===== config.mk =====
export PLATFORM = asap7
export DESIGN_NAME = stopwatch_ctrl_flat
export DESIGN_NICKNAME = d
export VERILOG_FILES = /design/src/rtl/stopwatch_ctrl_if.sv /design/src/rtl/stopwatch_ctrl.sv /design/src/flat_wrapper.sv
export SDC_FILE = /design/constraint.sdc
export NUM_CORES = 1
export LEC_CHECK = 0
export BUFFER_PORTS_ARGS = -buffer_cell BUFx2_ASAP7_75t_R
export CAP_MARGIN = 5
export CORE_MARGIN = 2
export CORE_UTILIZATION = 39
export CORNER = TC
export DETAILED_ROUTE_END_ITERATION = 8
export HOLD_SLACK_MARGIN = 15.0
export MAX_ROUTING_LAYER = M5
export SETUP_SLACK_MARGIN = 40.0
export SLEW_MARGIN = 10
export SYNTH_ARGS = -nofsm -noshare
export SYNTH_HDL_FRONTEND = slang
export SYNTH_SLANG_ARGS = --single-unit

===== constraint.sdc =====
# times in ps, capacitances in fF
create_clock -name CLOCK_50 -period 845 [get_ports CLOCK_50]
set_clock_uncertainty 20 [all_clocks]
set_input_delay 42.25 -clock CLOCK_50 [delete_from_list [all_inputs] [get_ports CLOCK_50]]
set_output_delay 42.25 -clock CLOCK_50 [all_outputs]
set_load 5 [all_outputs]

===== src/rtl/stopwatch_ctrl_if.sv =====
// Signal bundle between the stopwatch core and the board top level:
// raw active-low keys in, MM:SS BCD digits and status out.
interface stopwatch_ctrl_if;
  logic       key_start_n;
  logic       key_reset_n;
  logic [3:0] sec_ones;
  logic [3:0] sec_tens;
  logic [3:0] min_ones;
  logic [3:0] min_tens;
  logic       running;
  logic [1:0] state;
  logic       tick;
  logic       wrap;

  modport master (
    output key_start_n, key_reset_n,
    input  sec_ones, sec_tens, min_ones, min_tens, running, state, tick, wrap
  );

  modport slave (
    input  key_start_n, key_reset_n,
    output sec_ones, sec_tens, min_ones, min_tens, running, state, tick, wrap
  );
endinterface


===== src/rtl/stopwatch_ctrl.sv =====
// Stopwatch core: key synchronise/debounce, IDLE/RUN/PAUSED control,
// 1 Hz prescaler and MM:SS BCD counter with registered outputs.
module stopwatch_ctrl #(
  parameter int CLK_HZ          = 50000000,
  parameter int TICK_HZ         = 1,
  parameter int DEBOUNCE_CYCLES = 1000000
) (
  input  logic             CLOCK_50,
  input  logic             RESET_N,
  stopwatch_ctrl_if.slave  io_sw
);

  localparam int DIV = CLK_HZ / TICK_HZ;
  localparam int PW  = (DIV > 2) ? $clog2(DIV) : 1;
  localparam int DW  = (DEBOUNCE_CYCLES > 2) ? $clog2(DEBOUNCE_CYCLES) : 1;

  localparam logic [PW-1:0] PRE_LAST = PW'(DIV - 1);
  localparam logic [PW-1:0] PRE_ONE  = PW'(1);
  localparam logic [DW-1:0] DB_LAST  = DW'(DEBOUNCE_CYCLES - 1);
  localparam logic [DW-1:0] DB_ONE   = DW'(1);

  if (DIV < 2) begin : g_divCheck
    $error("stopwatch_ctrl: CLK_HZ/TICK_HZ must be at least 2");
  end
  if (DEBOUNCE_CYCLES < 2) begin : g_dbCheck
    $error("stopwatch_ctrl: DEBOUNCE_CYCLES must be at least 2");
  end

  typedef enum logic [1:0] {
    S_IDLE   = 2'b00,
    S_RUN    = 2'b01,
    S_PAUSED = 2'b10
  } state_t;

  // Bit 0 is Start/Pause, bit 1 is Reset.
  logic [1:0]    w_keyRaw;
  logic [1:0]    r_sync1;
  logic [1:0]    r_sync2;
  logic [1:0]    r_deb;
  logic [1:0]    r_debLast;
  logic [1:0]    r_press;
  logic [DW-1:0] r_dbCnt [2];
  logic          w_startPress;
  logic          w_resetPress;

  state_t        r_state;
  logic          r_running;
  logic [PW-1:0] r_presc;
  logic          r_tick;
  logic          r_wrap;
  logic [3:0]    r_secOnes;
  logic [3:0]    r_secTens;
  logic [3:0]    r_minOnes;
  logic [3:0]    r_minTens;

  assign w_keyRaw     = {io_sw.key_reset_n, io_sw.key_start_n};
  assign w_startPress = r_press[0];
  assign w_resetPress = r_press[1];

  // Press pulse is taken from a delayed copy of the debounced level so the
  // key-to-action latency is a fixed DEBOUNCE_CYCLES+3 edges.
  always_ff @(posedge CLOCK_50 or negedge RESET_N) begin
    if (!RESET_N) begin
      r_sync1   <= 2'b11;
      r_sync2   <= 2'b11;
      r_deb     <= 2'b11;
      r_debLast <= 2'b11;
      r_press   <= 2'b00;
      for (int i = 0; i < 2; i++) r_dbCnt[i] <= '0;
    end else begin
      r_sync1   <= w_keyRaw;
      r_sync2   <= r_sync1;
      r_debLast <= r_deb;
      r_press   <= r_debLast & ~r_deb;
      for (int i = 0; i < 2; i++) begin
        if (r_sync2[i] == r_deb[i]) begin
          r_dbCnt[i] <= '0;
        end else if (r_dbCnt[i] == DB_LAST) begin
          r_deb[i]   <= r_sync2[i];
          r_dbCnt[i] <= '0;
        end else begin
          r_dbCnt[i] <= r_dbCnt[i] + DB_ONE;
        end
      end
    end
  end

  // The prescaler keeps counting on the RUN->PAUSED edge, so a pause landing
  // on terminal count still advances the digits before freezing.
  always_ff @(posedge CLOCK_50 or negedge RESET_N) begin
    if (!RESET_N) begin
      r_state   <= S_IDLE;
      r_running <= 1'b0;
      r_presc   <= '0;
      r_tick    <= 1'b0;
      r_wrap    <= 1'b0;
      r_secOnes <= 4'd0;
      r_secTens <= 4'd0;
      r_minOnes <= 4'd0;
      r_minTens <= 4'd0;
    end else begin
      r_tick <= 1'b0;
      r_wrap <= 1'b0;
      if (w_resetPress) begin
        r_state   <= S_IDLE;
        r_running <= 1'b0;
        r_presc   <= '0;
        r_secOnes <= 4'd0;
        r_secTens <= 4'd0;
        r_minOnes <= 4'd0;
        r_minTens <= 4'd0;
      end else begin
        case (r_state)
          S_IDLE: begin
            if (w_startPress) begin
              r_state   <= S_RUN;
              r_running <= 1'b1;
              r_presc   <= '0;
            end
          end
          S_RUN: begin
            if (w_startPress) begin
              r_state   <= S_PAUSED;
              r_running <= 1'b0;
            end
            if (r_presc == PRE_LAST) begin
              r_presc <= '0;
              r_tick  <= 1'b1;
              if (r_secOnes != 4'd9) begin
                r_secOnes <= r_secOnes + 4'd1;
              end else begin
                r_secOnes <= 4'd0;
                if (r_secTens != 4'd5) begin
                  r_secTens <= r_secTens + 4'd1;
                end else begin
                  r_secTens <= 4'd0;
                  if (r_minOnes != 4'd9) begin
                    r_minOnes <= r_minOnes + 4'd1;
                  end else begin
                    r_minOnes <= 4'd0;
                    if (r_minTens != 4'd5) begin
                      r_minTens <= r_minTens + 4'd1;
                    end else begin
                      r_minTens <= 4'd0;
                      r_wrap    <= 1'b1;
                    end
                  end
                end
              end
            end else begin
              r_presc <= r_presc + PRE_ONE;
            end
          end
          S_PAUSED: begin
            if (w_startPress) begin
              r_state   <= S_RUN;
              r_running <= 1'b1;
            end
          end
          default: begin
            r_state   <= S_IDLE;
            r_running <= 1'b0;
            r_presc   <= '0;
            r_secOnes <= 4'd0;
            r_secTens <= 4'd0;
            r_minOnes <= 4'd0;
            r_minTens <= 4'd0;
          end
        endcase
      end
    end
  end

  assign io_sw.sec_ones = r_secOnes;
  assign io_sw.sec_tens = r_secTens;
  assign io_sw.min_ones = r_minOnes;
  assign io_sw.min_tens = r_minTens;
  assign io_sw.running  = r_running;
  assign io_sw.state    = r_state;
  assign io_sw.tick     = r_tick;
  assign io_sw.wrap     = r_wrap;

endmodule


===== src/flat_wrapper.sv =====
// flat-port wrapper written by rule: the top's interface ports become plain ports
module stopwatch_ctrl_flat 
#(
  parameter int CLK_HZ          = 50000000,
  parameter int TICK_HZ         = 1,
  parameter int DEBOUNCE_CYCLES = 1000000
)
  (CLOCK_50, RESET_N, io_sw_key_start_n, io_sw_key_reset_n, io_sw_sec_ones, io_sw_sec_tens, io_sw_min_ones, io_sw_min_tens, io_sw_running, io_sw_state, io_sw_tick, io_sw_wrap);
  stopwatch_ctrl_if io_sw_i ();
  input  logic CLOCK_50;
  input  logic RESET_N;
  input wire logic [$bits(io_sw_i.key_start_n)-1:0] io_sw_key_start_n;
  input wire logic [$bits(io_sw_i.key_reset_n)-1:0] io_sw_key_reset_n;
  output wire logic [$bits(io_sw_i.sec_ones)-1:0] io_sw_sec_ones;
  output wire logic [$bits(io_sw_i.sec_tens)-1:0] io_sw_sec_tens;
  output wire logic [$bits(io_sw_i.min_ones)-1:0] io_sw_min_ones;
  output wire logic [$bits(io_sw_i.min_tens)-1:0] io_sw_min_tens;
  output wire logic [$bits(io_sw_i.running)-1:0] io_sw_running;
  output wire logic [$bits(io_sw_i.state)-1:0] io_sw_state;
  output wire logic [$bits(io_sw_i.tick)-1:0] io_sw_tick;
  output wire logic [$bits(io_sw_i.wrap)-1:0] io_sw_wrap;
  assign io_sw_i.key_start_n = io_sw_key_start_n;
  assign io_sw_i.key_reset_n = io_sw_key_reset_n;
  assign io_sw_sec_ones = io_sw_i.sec_ones;
  assign io_sw_sec_tens = io_sw_i.sec_tens;
  assign io_sw_min_ones = io_sw_i.min_ones;
  assign io_sw_min_tens = io_sw_i.min_tens;
  assign io_sw_running = io_sw_i.running;
  assign io_sw_state = io_sw_i.state;
  assign io_sw_tick = io_sw_i.tick;
  assign io_sw_wrap = io_sw_i.wrap;
  stopwatch_ctrl #(.CLK_HZ(CLK_HZ), .TICK_HZ(TICK_HZ), .DEBOUNCE_CYCLES(DEBOUNCE_CYCLES)) u_core (.CLOCK_50(CLOCK_50), .RESET_N(RESET_N), .io_sw(io_sw_i));
endmodule

; After elaboration in Yosys (flattened, before gate mapping)
; Cells that the tools add are included.
; Widths: inputs -> output; s select.
[totals]
ff_bits = 97
input_bits = 4
output_inout_bits = 21
wordCells = 106
[op_classes]
addsub = 7
n_eq_ne = 20
n_mux = 48
n_bitwise = 4
reduce_logical = 10
[op_table]
columns = op, count
row1 = $mux 20, 4
row2 = $mux 26, 3
row3 = $pmux 26 s3, 1
row4 = $mux 4, 18
row5 = $add 20x1->20 const B, 2
row6 = $eq 20x20->1 const B, 2
row7 = $pmux 4 s2, 4
row8 = $add 26x1->26 const B, 1
row9 = $eq 26x26->1 const B, 1
row10 = $add 4x1->4 const B, 4
row11 = $mux 1, 13
row12 = $ne 3x1->1 const B, 4
row13 = $reduce_and 2->1, 5
row14 = $ne 3x2->1 const B, 3
row15 = $ne 4x3->1 const B, 2
row16 = $ne 4x4->1 const B, 2
row17 = $mux 2, 3
row18 = $reduce_and 5->1, 1
row19 = $ne 2x1->1 const B, 2
row20 = $pmux 2 s2, 1
row21 = $reduce_and 4->1, 1
row22 = $reduce_and 3->1, 1
row23 = $and 2x2->2, 1
row24 = $eq 1x1->1, 2
row25 = other kinds (7), 8

; Longest topological paths before layout
[logic_depth]
word_depth = 8
ltp_mapped = 8
depth_no_buf = 6

; Worst setup path before layout
; Ideal clock, no wire load.
[synth_timing]
kind = register -> register
start = register u_core.r_dbCnt[0] (netlist bit)
end = register u_core.r_dbCnt[19] (netlist bit)
setup_ps = 18.8
t_arrival_ps = 353.9
t_required_ps = 806.2
path_slack_ps = 452.3
stages_incl_launch_ff = 7
path_buffers = 0
period_less_slack_ps = 392.7
cell_sequence = DFFASRHQNx1 -> OR5x1 -> OR5x1 -> OR4x1 -> OR4x1 -> XOR2x2 -> AND2x2
[synth_via]
elab_chain_cells = 3
elab_cells_between_ends = 4
classes_between = add/sub (1) / eq/ne (1) / mux (2)
[synth_lines]
columns = item, line
row1 = "start, declared", stopwatch_ctrl.sv:42  ; logic [DW-1:0] r_dbCnt [2];
row2 = "start signal, assigned by index", stopwatch_ctrl.sv:82  ; r_dbCnt[i] <= r_dbCnt[i] + DB_ONE;
row3 = $add 20x1->20 or $eq 20x20->1 (tied branches), "stopwatch_ctrl.sv:82, stopwatch_ctrl.sv:78"
row4 = $mux 20 (*), stopwatch_ctrl.sv:78  ; end else if (r_dbCnt[i] == DB_LAST) begin
row5 = $mux 20 (*), stopwatch_ctrl.sv:76  ; if (r_sync2[i] == r_deb[i]) begin
; Mark *: on every way between the ends. The rest lies on a longest branch, timed or not.
; A chain may end at the register's enable or synchronous reset.

; Worst setup path after layout
[layout_timing]
start = register u_core.r_presc[11]
end = register u_core.r_presc[19]
[layout_via]
elab_chain_cells = 4
elab_cells_between_ends = 5
classes_between = add/sub (1) / eq/ne (1) / mux (3)
[layout_lines]
columns = item, line
row1 = "start, declared", stopwatch_ctrl.sv:48  ; logic [PW-1:0] r_presc;
row2 = "start signal, assigned", stopwatch_ctrl.sv:151  ; r_presc <= r_presc + PRE_ONE;
row3 = $add 26x1->26 or $eq 26x26->1 (tied branches), "stopwatch_ctrl.sv:151, stopwatch_ctrl.sv:126"
row4 = $mux 26 (*), stopwatch_ctrl.sv:126  ; if (r_presc == PRE_LAST) begin
row5 = $pmux 26 s3 (*), stopwatch_ctrl.sv:113  ; case (r_state)
row6 = $mux 26 (*), stopwatch_ctrl.sv:104  ; if (w_resetPress) begin
; Marks and branches as above.

==> flow_summary.yaml <==
status:
  status: "finished clean"
sta:
  final.setup.tns_ps: 0
  max_slew_margin_pct: 36.87
  period_share_pct: 49.70
  tightest_slew_ps: 202.0
  fmax_ghz: 2.381
  slew_violations: 0
  hold_viol: 0
  fin_crit_ps: 419.9
  finalSetupViolations: 0
  rsz0062_at_grt: "false"
cts:
  h-tree-depth: 3
  cts_setup_buffers: 0
  cts_tree: "done"
  cts-root-buf: "BUFx4"
  numCtsBuffers: 9
  cts.clk_slew.worst_paths_ps: 29
  clock_sinks: 96
  cts_buffer_depth: 2
  cts_resized: 0
  clkLatencyLatePin_ps: 67
route:
  m4_length_um: 67
  drt_iter0_markers: 132
  routed-wl-m3_um: 612
  via_per_inst: 6.747
  routed_wirelength_mm: 1.236
  num_vias: 4669
  wl_m2_um: 530
  route.detailed.drc: 0
  wl_per_cell_um: 1.786
  drtAntennaViolNets: 0
  drt-pass1-iter-count: 5
placement:
  dp_hpwl_um: 881.3
  place_congestion: 0.6159
  io_buffers: 24
floorplanning:
  rows: 48
  initial_utilization_pct: 40.35
  die_y_um: 17.35
  die_area_um2: 300.8
  io_pins: 25
  core_area_um2: 172.2
  die_w_um: 17.35
critical_path:
  cp-start-kind: "flop"
  cp.required_ps: 886
  path_class: "flop to flop"
  crit_arrival_ps: 460
  setup.worst_path.start: "u_core.r_presc[11]"
  path_max_fanout: 23
  end_kind: "flop"
  rr_startpoint: "u_core.r_presc[11]"
finish:
  n_antenna_cell: 0
  seq_area_um2: 36.39
  layout.nets: 595
  drive_gt1_share_pct: 19.80
  fillCellCount: 882
  post-route-util_pct: 46.63
  syn_to_final_growth_pct: 15.58
  multi_input_area_um2: 30.18
global_route:
  grt_usage_pct: 6.592
  grt_pass1_wl_mm: 2.059
  grt_start_max_net_pins: 61
  grt.overflow.total: 0
  grt_pass1_vias: 4331
logic_synthesis:
  synthArstFlopShare_pct: 100.0
  synth_top_cell_by_area: "DFFASRHQNx1"
  synth-seq-cells: 96
  synth.avg_cell_area_um2: 0.1507
  synth_cell_types: 28
  seq_area_frac_synth_pct: 52.39
  netlist.area_leader.share_pct: 52.39
  synth_ff_type: "DFFASRHQNx1"
  synthCells: 461
  ys_top_cells_by_area: "DFFASRHQNx1 (52%), AND3x1 (7.2%), NAND2x1 (6.5%)"
  yosys_warnings: 1
  syn_area_um2: 69.46
worst_hold_path:
  hold_class: "input pin to flop"
  worstHoldStart: "io_sw_key_reset_n"
pwr:
  powerDensity_nw_per_um2: 2100
  power_leakage_nw: 54.82
  vdd_ir_drop_max_v: 0.0006732
run:
  drv_cap: 0
timing repair:
action                                 4_1_cts  5_1_grt
endpoints found under the hold margin       38        1
setup endpoints to repair                    0        0
hold buffers                                10        1
flip-flops by register name, indices dropped and copies added, names as in the netlist:
| register | count |
|---|---|
| u_core.r_sync2 | 2 |
| u_core.io_sw.min_tens | 4 |
| u_core.io_sw.sec_ones | 4 |
| u_core.r_press | 2 |
| u_core.io_sw.state | 2 |
| u_core.io_sw.tick | 1 |
| u_core.r_dbCnt | 40 |
| u_core.io_sw.wrap | 1 |
| u_core.r_sync1 | 2 |
| u_core.r_deb | 2 |
| u_core.r_debLast | 2 |
| u_core.io_sw.sec_tens | 4 |
| u_core.r_presc | 26 |
| u_core.io_sw.min_ones | 4 |
placed cells by master (no fill, tap or decap), types with 16 or more instances in the layout:
master / synthesis / final
AND3x1: 57 / 57
AO21x1: 16 / 16
BUFx2: 12 / 34
DFFASRHQNx1: 96 / 96
INVx1: 45 / 45
NAND2x1: 52 / 52
OAI21x1: 19 / 19
OR2x2: 22 / 22
OR3x1: 31 / 31
OR4x1: 19 / 19
TIEHIx1: 1 / 96
through the flow:
stage	hold WS, ps	area, um^2	cells	setup slack (ps)	total power (W)
after floorplan	-4.418	73.61	556	452.3	0.00008459
after global placement	27.93	77.39	665	435.8	0.00008788
after detailed placement	27.93	77.39	665	431.2	0.00008795
after CTS	16.16	80.20	691	424.8	0.0001701
after global routing	17.40	80.28	692	412.1	0.0001753
final	21.39	80.28	692	425.1	0.0001686
per-layer routing:
layer	vias up	global-route usage (%)	part of all wire, %
M1	1770	-	-
M2	2678	12.16	43
M3	194	9.932	50
M4	27	1.074	5.4
M5	0	1.494	2.0
M6	0	-	0
M7	-	-	0
kinds of logic after synthesis:
| family | after synthesis | share of synthesized area, % |
|---|---|---|
| flops | 96 | 52.39 |
| other cells | 1 | 0.06297 |
| compound gates | 61 | 9.698 |
| xor+xnor | 12 | 2.771 |
| buf+inv | 57 | 4.093 |
| simple gates | 234 | 30.98 |
final timing paths:
check / slack (ps) / end / depth (start not counted)
max: 425 / u_core.r_presc[19] / 6
min reg2reg: 23 / u_core.r_sync2[1] / 1
min: 21 / u_core.r_sync1[1] / 5
max in group asynchronous: 679 / u_core.r_debLast[0] / 4
min in group asynchronous: 24 / u_core.r_dbCnt[23] / 4
max reg2reg: 425 / u_core.r_presc[19] / 6
cell type report:
| cell class | count | area share, % |
|---|---|---|
| multi-input combinational | 307 | 37.60 |
| clock inverter | 4 | 0.7628 |
| tap | 96 | 3.487 |
| inverter | 45 | 2.452 |
| timing repair buffer | 36 | 3.305 |
| tie | 96 | 5.231 |
| sequential | 96 | 45.33 |
| clock buffer | 12 | 1.834 |
cell usage after synthesis, types with 2 or more instances:
cell         count
DFFASRHQNx1     96
AND3x1          57
NAND2x1         52
INVx1           45
OR3x1           31
OR2x2           22
OAI21x1         19
OR4x1           19
AO21x1          16
AND2x2          15
AND4x1          13
BUFx2           12
OA21x2          11
XOR2x2          10
OR5x1            9
NOR2x1           8
AND5x1           6
OA211x2          5
AOI21x1          3
AO221x1          2
NOR3x1           2
XNOR2x2          2
power by group:
group	switching, W	internal [W]
Sequential	0.00000109	0.0000751
Clock	0.0000474	0.0000350
Combinational	0.00000740	0.00000259
critical path: stages, from the launching register on:
cell	delay (ps)
DFFASRHQNx1	80
AND4x1	37
AND5x1	45
AND4x1	63
OR2x2	41
NAND2x1	55
OA211x2	71
Note: power is estimated with default switching activity, not from simulation.
